==> src/rtl/uart_tx_arbiter.sv <==
// Two-requester 8N1 UART transmitter with round-robin arbitration and WAIT clocks per bit.
// Define UART_TX_ARBITER_FIXED_PRIO_EN to make requester 0 always win when both are valid.
module uart_tx_arbiter #(
  parameter int unsigned WAIT = 8
) (
  input  logic       clk,
  input  logic       reset,
  input  logic       req0_valid,
  input  logic [7:0] req0_data,
  output logic       req0_ready,
  input  logic       req1_valid,
  input  logic [7:0] req1_data,
  output logic       req1_ready,
  output logic       uart_tx,
  output logic       busy,
  output logic       last_grant
);

  localparam int unsigned WCW = (WAIT > 1) ? $clog2(WAIT) : 1;

  typedef enum logic [1:0] {IDLE, START, DATA, STOP} state_t;

  state_t         state_q, state_d;
  logic [WCW-1:0] wait_q, wait_d;
  logic [2:0]     bit_q, bit_d;
  logic [7:0]     shift_q, shift_d;
  logic           grant_q, grant_d;
  logic           tx_q, tx_d;
  logic           busy_q, busy_d;
  logic           pick1, ready0, ready1, bit_end;

  // Winner selection; readies only in IDLE and never while reset is asserted.
  always_comb begin
`ifdef UART_TX_ARBITER_FIXED_PRIO_EN
    pick1 = req1_valid && !req0_valid;
`else
    pick1 = req1_valid && (!req0_valid || !grant_q);
`endif
    ready0 = (state_q == IDLE) && !reset && req0_valid && !pick1;
    ready1 = (state_q == IDLE) && !reset && pick1;
  end

  assign bit_end = (wait_q == WCW'(WAIT - 1));

  // State register plus frame datapath and registered line outputs.
  always_ff @(posedge clk or posedge reset) begin
    if (reset) begin
      state_q <= IDLE;
      wait_q  <= '0;
      bit_q   <= '0;
      shift_q <= '0;
      grant_q <= 1'b1;
      tx_q    <= 1'b1;
      busy_q  <= 1'b0;
    end else begin
      state_q <= state_d;
      wait_q  <= wait_d;
      bit_q   <= bit_d;
      shift_q <= shift_d;
      grant_q <= grant_d;
      tx_q    <= tx_d;
      busy_q  <= busy_d;
    end
  end

  // Next-state and datapath update.
  always_comb begin
    state_d = state_q;
    wait_d  = wait_q;
    bit_d   = bit_q;
    shift_d = shift_q;
    grant_d = grant_q;
    case (state_q)
      IDLE: begin
        wait_d = '0;
        bit_d  = '0;
        if (ready0) begin
          shift_d = req0_data;
          grant_d = 1'b0;
          state_d = START;
        end else if (ready1) begin
          shift_d = req1_data;
          grant_d = 1'b1;
          state_d = START;
        end
      end
      START: begin
        if (bit_end) begin
          wait_d  = '0;
          bit_d   = '0;
          state_d = DATA;
        end else begin
          wait_d = wait_q + WCW'(1);
        end
      end
      DATA: begin
        if (bit_end) begin
          wait_d  = '0;
          shift_d = {1'b0, shift_q[7:1]};
          bit_d   = bit_q + 3'd1;
          if (bit_q == 3'd7) state_d = STOP;
        end else begin
          wait_d = wait_q + WCW'(1);
        end
      end
      STOP: begin
        if (bit_end) begin
          wait_d  = '0;
          state_d = IDLE;
        end else begin
          wait_d = wait_q + WCW'(1);
        end
      end
      default: state_d = IDLE;
    endcase
  end

  // Line level for the upcoming cycle, registered so the pin is glitch-free.
  always_comb begin
    tx_d   = 1'b1;
    busy_d = (state_d != IDLE);
    case (state_d)
      START:   tx_d = 1'b0;
      DATA:    tx_d = shift_d[0];
      default: tx_d = 1'b1;
    endcase
  end

  assign req0_ready = ready0;
  assign req1_ready = ready1;
  assign uart_tx    = tx_q;
  assign busy       = busy_q;
  assign last_grant = grant_q;

endmodule

==> config.mk <==
export PLATFORM = ihp-sg13g2
export DESIGN_NAME = uart_tx_arbiter
export DESIGN_NICKNAME = d
export VERILOG_FILES = /design/src/rtl/uart_tx_arbiter.sv
export SDC_FILE = /design/constraint.sdc
export NUM_CORES = 1
export LEC_CHECK = 0
export ABC_AREA = 1
export BUFFER_PORTS_ARGS = -buffer_cell sg13g2_buf_4
export CORE_MARGIN = 20
export CORE_UTILIZATION = 43
export CTS_CLUSTER_DIAMETER = 150
export DETAILED_ROUTE_END_ITERATION = 16
export PLACE_DENSITY_LB_ADDON = 0.3
export SLEW_MARGIN = 20
export SYNTH_ARGS = -nofsm -noshare
export SYNTH_HDL_FRONTEND = slang
export SYNTH_SLANG_ARGS = --single-unit
export TNS_END_PERCENT = 30
==> constraint.sdc <==
create_clock -name clk -period 1.1 [get_ports clk]
set_input_delay 0.11 -clock clk [delete_from_list [all_inputs] [get_ports clk]]
set_output_delay 0.11 -clock clk [all_outputs]
set_load 0.02 [all_outputs]
==> metrics.md, run 1 <==
| Metric | Value |
|---|---|
| HP Class | `input pin to flop` |
| Register bit total from synthesis | `19` |
| CTS Buf Count | `5` |
| Reg2reg start | `state_q[1]` |
| Highest Signal Layer | `Metal4` |
| Avg Vias per Cell | `5.67` |
| Fin. Hold Viols | `0` |
| Vias | `885` |
| Slew Limit Fails | `0` |
| # diodes | `0` |
| Power per cell area | `1040 mW/mm^2` |
| Metal3 Wirelength | `1470 microns` |
| Crit path max fanout | `6` |
| Hold Path End | `shift_q[4]` |
| Util after Layout | `63.5%` |
| Iteration-0 DRC Markers | `63` |
| CTS tree | `built` |
| Design Area, Final | `0.00225 sq mm` |
| Metal4 WL | `66 microns` |
| Setup violations, final | `1` |
| DIE HEIGHT | `103 microns` |
| Setup ws final | `-0.00369 ns` |
| Worst R2R Path Depth | `8` |
| HPWL after detailed placement | `2560 microns` |
| CTS Buffer Depth | `2` |
| Worst IR drop on VDD | `9.16 mV` |
| Ys Warns | `1` |
| Root Driver | `buf_2` |
| Reg clk slew, reported paths | `0.06 ns` |
| Cell count of the worst hold path | `3` |
| Outcome | `finished, violations left` |
| Port Buf Inserts | `24` |
| Synth area leader | `dfrbpq_1` |
| Least-Margin Pin Slew | `0.233 ns` |
| Cells after synthesis | `111` |
| Initial antenna violation count | `0` |
| Share of layout cells above drive strength 1 | `28.2%` |
| Clock Latency Late Sink | `0.19 ns` |
| Area delta synth->final | `33.3%` |
| Top Ports | `25` |
| H-tree depth | `2` |
| # Taps | `0` |
| Routed len/inst | `22.2 microns` |
| Cell Rows | `15` |
| Top cells by area, synth | `dfrbpq_1 55%, nand2_1 8.6%, inv_1 5.8%` |
| Starting Density | `47.6%` |
| Global-route wire length before repair | `5570 microns` |
| Gpl congestion | `0.540` |
| Remaining DRCs | `0` |
| Core Area | `0.00354 sq mm` |
| Post-Syn Area per Cell | `15.2 sq um` |
| Critical path required time | `1.16 ns` |
| Worst EP arrival | `1.16 ns` |
| Die Area | `0.0105 sq mm` |
| Count of different cell masters after synthesis | `16` |
| Hold path start | `req0_data[4]` |
| Max transition margin | `90.7%` |
| Post-DP Area | `0.00207 sq mm` |
| Post-route ant nets | `0` |
| Lkg Pwr | `97.5 nW` |
| Yosys top cell area share | `55.2%` |
| Post-synthesis sequential area ratio | `55.2%` |
| Total global-route track usage | `4.85%` |
| Critical register-to-register path endpoint | `shift_q[6]` |
| Vias in the first global route | `904` |
| Max-fanout violation count | `0` |
| Worst clock skew | `0.00587 ns` |
| Reg2Reg Setup Slack | `-0.004 ns` |
| Synthesized Nets | `131` |
| RSZ-0062 raised after global routing | `yes` |
| Die width | `103 microns` |
| F_max | `0.906 GHz` |
| Final net count | `177` |
| Commonest non-fill, non-tap cells in the layout | `24 x buf_4, 18 x nand2_1, 18 x dfrbpq_1, 17 x inv_1, 12 x buf_1` |
| GRT overflow | `0` |
| WS Path Type | `flop to flop` |
| Failing checks | `negative setup slack` |
| Post-Syn Area | `0.00169 sq mm` |
| Routed WL | `3460 microns` |
| Most common cell after layout, fill and taps aside | `buf_4` |
| Wire length on Metal2 | `1930 microns` |
| Largest net degree at the start of global routing | `9` |
| TritonRoute pass-1 iters | `4` |
| Crit end category | `flop` |
| Total clock sinks | `19` |
| Final Cycle Share | `100%` |
| Final min period | `1.10 ns` |
| Fillers | `175` |
| Number of maximum-capacitance violations | `0` |
| Worst setup SP type | `flop` |
## worst max path at each step
stage               startpoint         end  slack [ns]
global route        state_q[1]  shift_q[6]       -0.06
detailed placement  state_q[1]  shift_q[6]        0.04
global placement    state_q[1]  shift_q[6]        0.09
finish              state_q[1]  shift_q[6]      -0.004
floorplan                reset     uart_tx        0.03
CTS                 state_q[0]  req0_ready       0.006
## layer usage
metal	up-vias	track usage (%)
Metal2	397	12.8
Metal1	471	-
Metal3	17	7.32
Metal5	-	0
Metal4	0	0
## Yosys cell counts
master	count
o21ai_1	4
nor3_1	5
nor2_2	4
nor2b_1	2
nand2_1	20
nor2_1	10
nand3_1	10
nand2b_1	1
nor3_2	1
nand2b_2	1
and2_1	1
a21oi_1	6
dfrbpq_1	19
inv_1	18
a22oi_1	8
a221oi_1	1
## sequential cells by signal, summed over array words and instances (netlist names)
signal	cells
shift_q	8
bit_q	3
wait_q	3
state_q	2
busy	1
last_grant	1
uart_tx	1
## critical path: stages (launching register included)
cell      delay (ns)
dfrbpq_2        0.22
nor2_2          0.11
nand3_1         0.15
nor2_2          0.13
buf_8           0.10
buf_1           0.08
buf_1           0.07
a22oi_1         0.06
a22oi_1         0.07
## cell families after synthesis
logic type,Yosys count,share of synthesized area (%)
and+or+nand+nor,55,27.6
buffers and inverters,18,5.81
DFF,19,55.2
AOI/OAI and AO/OA,19,11.4
## area by class of cell
cell class / count / area, sq um / share of cell area (%)
Inverter: 18 / 102 / 4.52
Timing Repair Buffer: 39 / 492 / 21.9
Clock inverter: 1 / 5.44 / 0.242
Multi-Input combinational cell: 74 / 670 / 29.8
Sequential cell: 19 / 933 / 41.5
Clock buffer: 5 / 45.4 / 2.02
## report_power, final
part / total, W / switching [W] / internal [W]
logic: 0.000634 / 0.000345 / 0.000289
clock network: 0.000237 / 0.000144 / 0.0000931
registers: 0.00145 / 0.000110 / 0.00134
## what timing repair did
action | 4_1_cts | 5_1_grt
setup buffers | 1 | 9
endpoints found under the setup margin | 2 | 12
gates resized for setup | 3 | 6
pin swaps | 1 | 5
hold buffers | 0 | 0
## metrics by stage
stage	cells	power, W	hold WS [ns]	setup TNS (ns)	worst slack (ns)
6_report	156	0.00233	0.117	-0.00369	-0.00369
5_1_grt	156	0.00246	0.0960	-0.266	-0.0556
4_1_cts	147	0.00229	0.110	0	0.00643
2_1_floorplan	111	0.00182	0.238	0	0.0269
3_5_place_dp	140	0.00204	0.278	0	0.0350
3_3_place_gp	140	0.00203	0.274	0	0.0873
No activity file was read; power rests on OpenSTA's default activity.
==> run 2, diff against run 1 <==
CORE_UTILIZATION = 40   (was 43)
PLACE_DENSITY = 0.64   (was not set)
PLACE_DENSITY_LB_ADDON = not set   (was 0.3)
==> metrics.md, run 2 (same netlist as run 1, synthesis figures left out) <==
| Metric | Value |
|---|---|
| Outcome | `finished clean` |
| Final std cells w/o fill | `152 (-2.6%)` |
| Gpl congestion | `0.519 (-4.0%)` |
| Setup violations, final | `0 (-1)` |
| Hold Path End | `shift_q[7]` |
| Initial antenna violation count | `0 (unchanged)` |
| Setup_tns | `0 ns (+0.00369 ns)` |
| Worst R2R Path Depth | `8 (unchanged)` |
| Util after Layout | `56.7% (-6.8 points)` |
| Post-route ant nets | `0 (unchanged)` |
| Switching fraction of total power | `25.8% (+0.073 points)` |
| Critical path required time | `0.99 ns (-0.17 ns)` |
| Post-DP Area | `0.00210 sq mm (+1.3%)` |
| Slew Limit Fails | `0 (unchanged)` |
| Most common cell after layout, fill and taps aside | `buf_4` |
| Crit end category | `primary output` |
| Clock Latency Late Sink | `0.19 ns (about the same)` |
| Inst Count DP | `143 (+2.1%)` |
| Reg2reg start | `state_q[1]` |
| Cell Rows | `16 (+1)` |
| Routed WL | `3360 microns (-3.0%)` |
| Crit path max fanout | `8 (+2)` |
| Total global-route track usage | `4.72% (-0.13 points)` |
| Starting Density | `43.3% (-4.3 points)` |
| Worst EP arrival | `0.95 ns (-0.21 ns)` |
| Fillers | `229 (+31%)` |
| HP Class | `input pin to flop` |
| # Taps | `0 (unchanged)` |
| Least-Margin Pin Slew | `0.200 ns (-0.0335 ns)` |
| Critical path's slowest cell | `dfrbpq_2` |
| F_max | `0.942 GHz (+4.0%)` |
| Routed len/inst | `22.1 microns (-0.45%)` |
| Power per cell area | `1050 mW/mm^2 (+1.6%)` |
| Global Route Metal3 Usage | `7.20% (-0.12 points)` |
| Hold path start | `req0_data[7]` |
| Metal4 usage | `0% (unchanged)` |
| H-tree depth | `2 (unchanged)` |
| Share of layout cells above drive strength 1 | `28.9% (+0.74 points)` |
| Gr busiest metal | `Metal2` |
| Sequential cell area | `934 sq um (+0.19%)` |
| Reg power frac | `62.7% (+0.2 points)` |
| Critical register-to-register path endpoint | `uart_tx` |
| Number of maximum-capacitance violations | `0 (unchanged)` |
| Final min period | `1.06 ns (-0.0420 ns)` |
| Root Driver | `buf_2` |
| WS Path Type | `flop to primary output` |
| Largest register FFs | `8 (unchanged)` |
| Die width | `105 microns (+2.2%)` |
| Remaining DRCs | `0 (unchanged)` |
| Max-fanout violation count | `0 (unchanged)` |
| TritonRoute pass-1 iters | `4 (unchanged)` |
| Area delta synth->final | `30.9%` |
| Worst clock skew | `0.00910 ns (+0.00323 ns)` |
| HPWL after detailed placement | `2730 microns (+6.7%)` |
| Lkg Pwr | `117 nW (+20%)` |
| Place WS | `0.0686 ns (+0.0336 ns)` |
| Crit path buf inv count | `2 (-1)` |
| Metal2 Use GR | `12.4% (-0.42 points)` |
| Commonest non-fill, non-tap cells in the layout | `25 x buf_4, 19 x nand2_1, 17 x inv_1, 17 x dfrbpq_1, 10 x nand3_1` |
| Setup ws final | `0.0383 ns (+0.0420 ns)` |
| CTS Buffer Depth | `2 (unchanged)` |
| Worst setup SP type | `flop` |
| Max transition margin | `92.0% (+1.3 points)` |
| Core Area | `0.00389 sq mm (+9.9%)` |
| Global-route wire length before repair | `5340 microns (-4.0%)` |
| Die Area | `0.0110 sq mm (+4.5%)` |
| Cell-internal power | `0.00172 W (-0.35%)` |
| # diodes | `0 (unchanged)` |
| Fin. Hold Viols | `0 (unchanged)` |
| Post-CTS Hold Buffers | `0 (unchanged)` |
| Multi-input gate area | `668 sq um (-0.27%)` |
| Final Cycle Share | `96.5% (-3.8 points)` |
| Largest net degree at the start of global routing | `9 (unchanged)` |
| Worst IR drop on VDD | `14.8 mV (+62%)` |
| Avg Vias per Cell | `5.48 (-3.4%)` |
| Family with the most delay on the worst path | `simple AND/OR/NAND/NOR gates` |
| Net Switching | `0.000598 W (about the same)` |
| Design Area, Final | `0.00221 sq mm (-1.8%)` |
| Port Buf Inserts | `24 (unchanged)` |
| CTS Buf Count | `5 (unchanged)` |
| Regs by FF count | `shift_q (8), bit_q (3), wait_q (3)` |
| Top Ports | `25 (unchanged)` |
| Most frequent CP cell | `nor2_2` |
| Reg2Reg Setup Slack | `0.06 ns (+0.06 ns)` |
| CP max stage delay | `0.22 ns (about the same)` |
| DIE HEIGHT | `105 microns (+2.2%)` |
| RSZ-0062 raised after global routing | `yes` |
| Total clock sinks | `19 (unchanged)` |
| Final net count | `173 (-2.3%)` |
| GRT overflow | `0 (unchanged)` |
| Vias in the first global route | `844 (-6.6%)` |
| Vias | `833 (-5.9%)` |
| Largest Register | `shift_q` |
| Reg clk slew, reported paths | `0.06 ns (about the same)` |
| CTS tree | `built` |
| Cell count of the worst hold path | `3 (unchanged)` |
| Cells along the critical path | `nor2_2 -> nand3_1 -> nor2_2 -> buf_8 -> buf_4` |
| Logic gate share of total power | `26.8% (-0.5 points)` |
| Iteration-0 DRC Markers | `32 (-49%)` |
| Clock share of power | `10.5% (+0.3 points)` |
[run 2: cell count changes in the layout (fill, tap and decap cells not counted), sizes merged]
cell / before / now
buf: 44 / 40
[run 2: how the worst max path moves through the flow]
stage                    start  depth (start not counted)  slack, ns    endpoint
CTS                 state_q[1]                          5     0.0004  req0_ready
global placement    state_q[1]                          8       0.11     uart_tx
finish              state_q[1]                          5       0.04  req0_ready
detailed placement  state_q[1]                          7       0.07     uart_tx
global route        state_q[1]                          5      -0.02  req0_ready
floorplan                reset                          7       0.03     uart_tx
[run 2: per-layer routing]
layer / part of all wire, % / vias to the layer above / wire (microns)
Metal5: 0 / - / 0
Metal4: 2.7 / 0 / 90
Metal3: 40 / 21 / 1360
Metal2: 57 / 347 / 1910
Metal1: - / 465 / -
[run 2: per-stage QoR]
step / hold slack [ns] / power (W)
2_1_floorplan: 0.238 / 0.00182
3_3_place_gp: 0.271 / 0.00205
3_5_place_dp: 0.280 / 0.00207
4_1_cts: 0.106 / 0.00231
5_1_grt: 0.0934 / 0.00246
6_report: 0.113 / 0.00232
[run 2: power groups by stage]
stage	Combinational [W]	Sequential [W]	Clock [W]
3_5_place_dp	0.000597	0.00147	0
3_3_place_gp	0.000590	0.00146	0
6_report	0.000621	0.00146	0.000243
4_1_cts	0.000605	0.00145	0.000253
5_1_grt	0.000703	0.00148	0.000280
2_1_floorplan	0.000381	0.00144	0
[run 2: final cells by class]
class	count	area share, %
sequential	19	42.4
multi-input combinational	74	30.3
timing repair buffer	35	20.5
inverter	18	4.61
clock buffer	5	2.06
clock inverter	1	0.247
[run 2: what timing repair did]
item                                   CTS  global route
setup endpoints to repair                2             6
gates resized for setup                  3             6
endpoints found under the hold margin    0             0
pin swaps                                0             4
setup buffers                            0             3
[run 2: worst reg2reg max path, stage delays in order, from the launching register on]
cell	delay (ns)
dfrbpq_2	0.22
nor2_2	0.10
nand3_1	0.14
nor2_2	0.11
buf_1	0.10
nand2b_2	0.04
nand3_1	0.06
nand3_1	0.08
a21oi_1	0.07
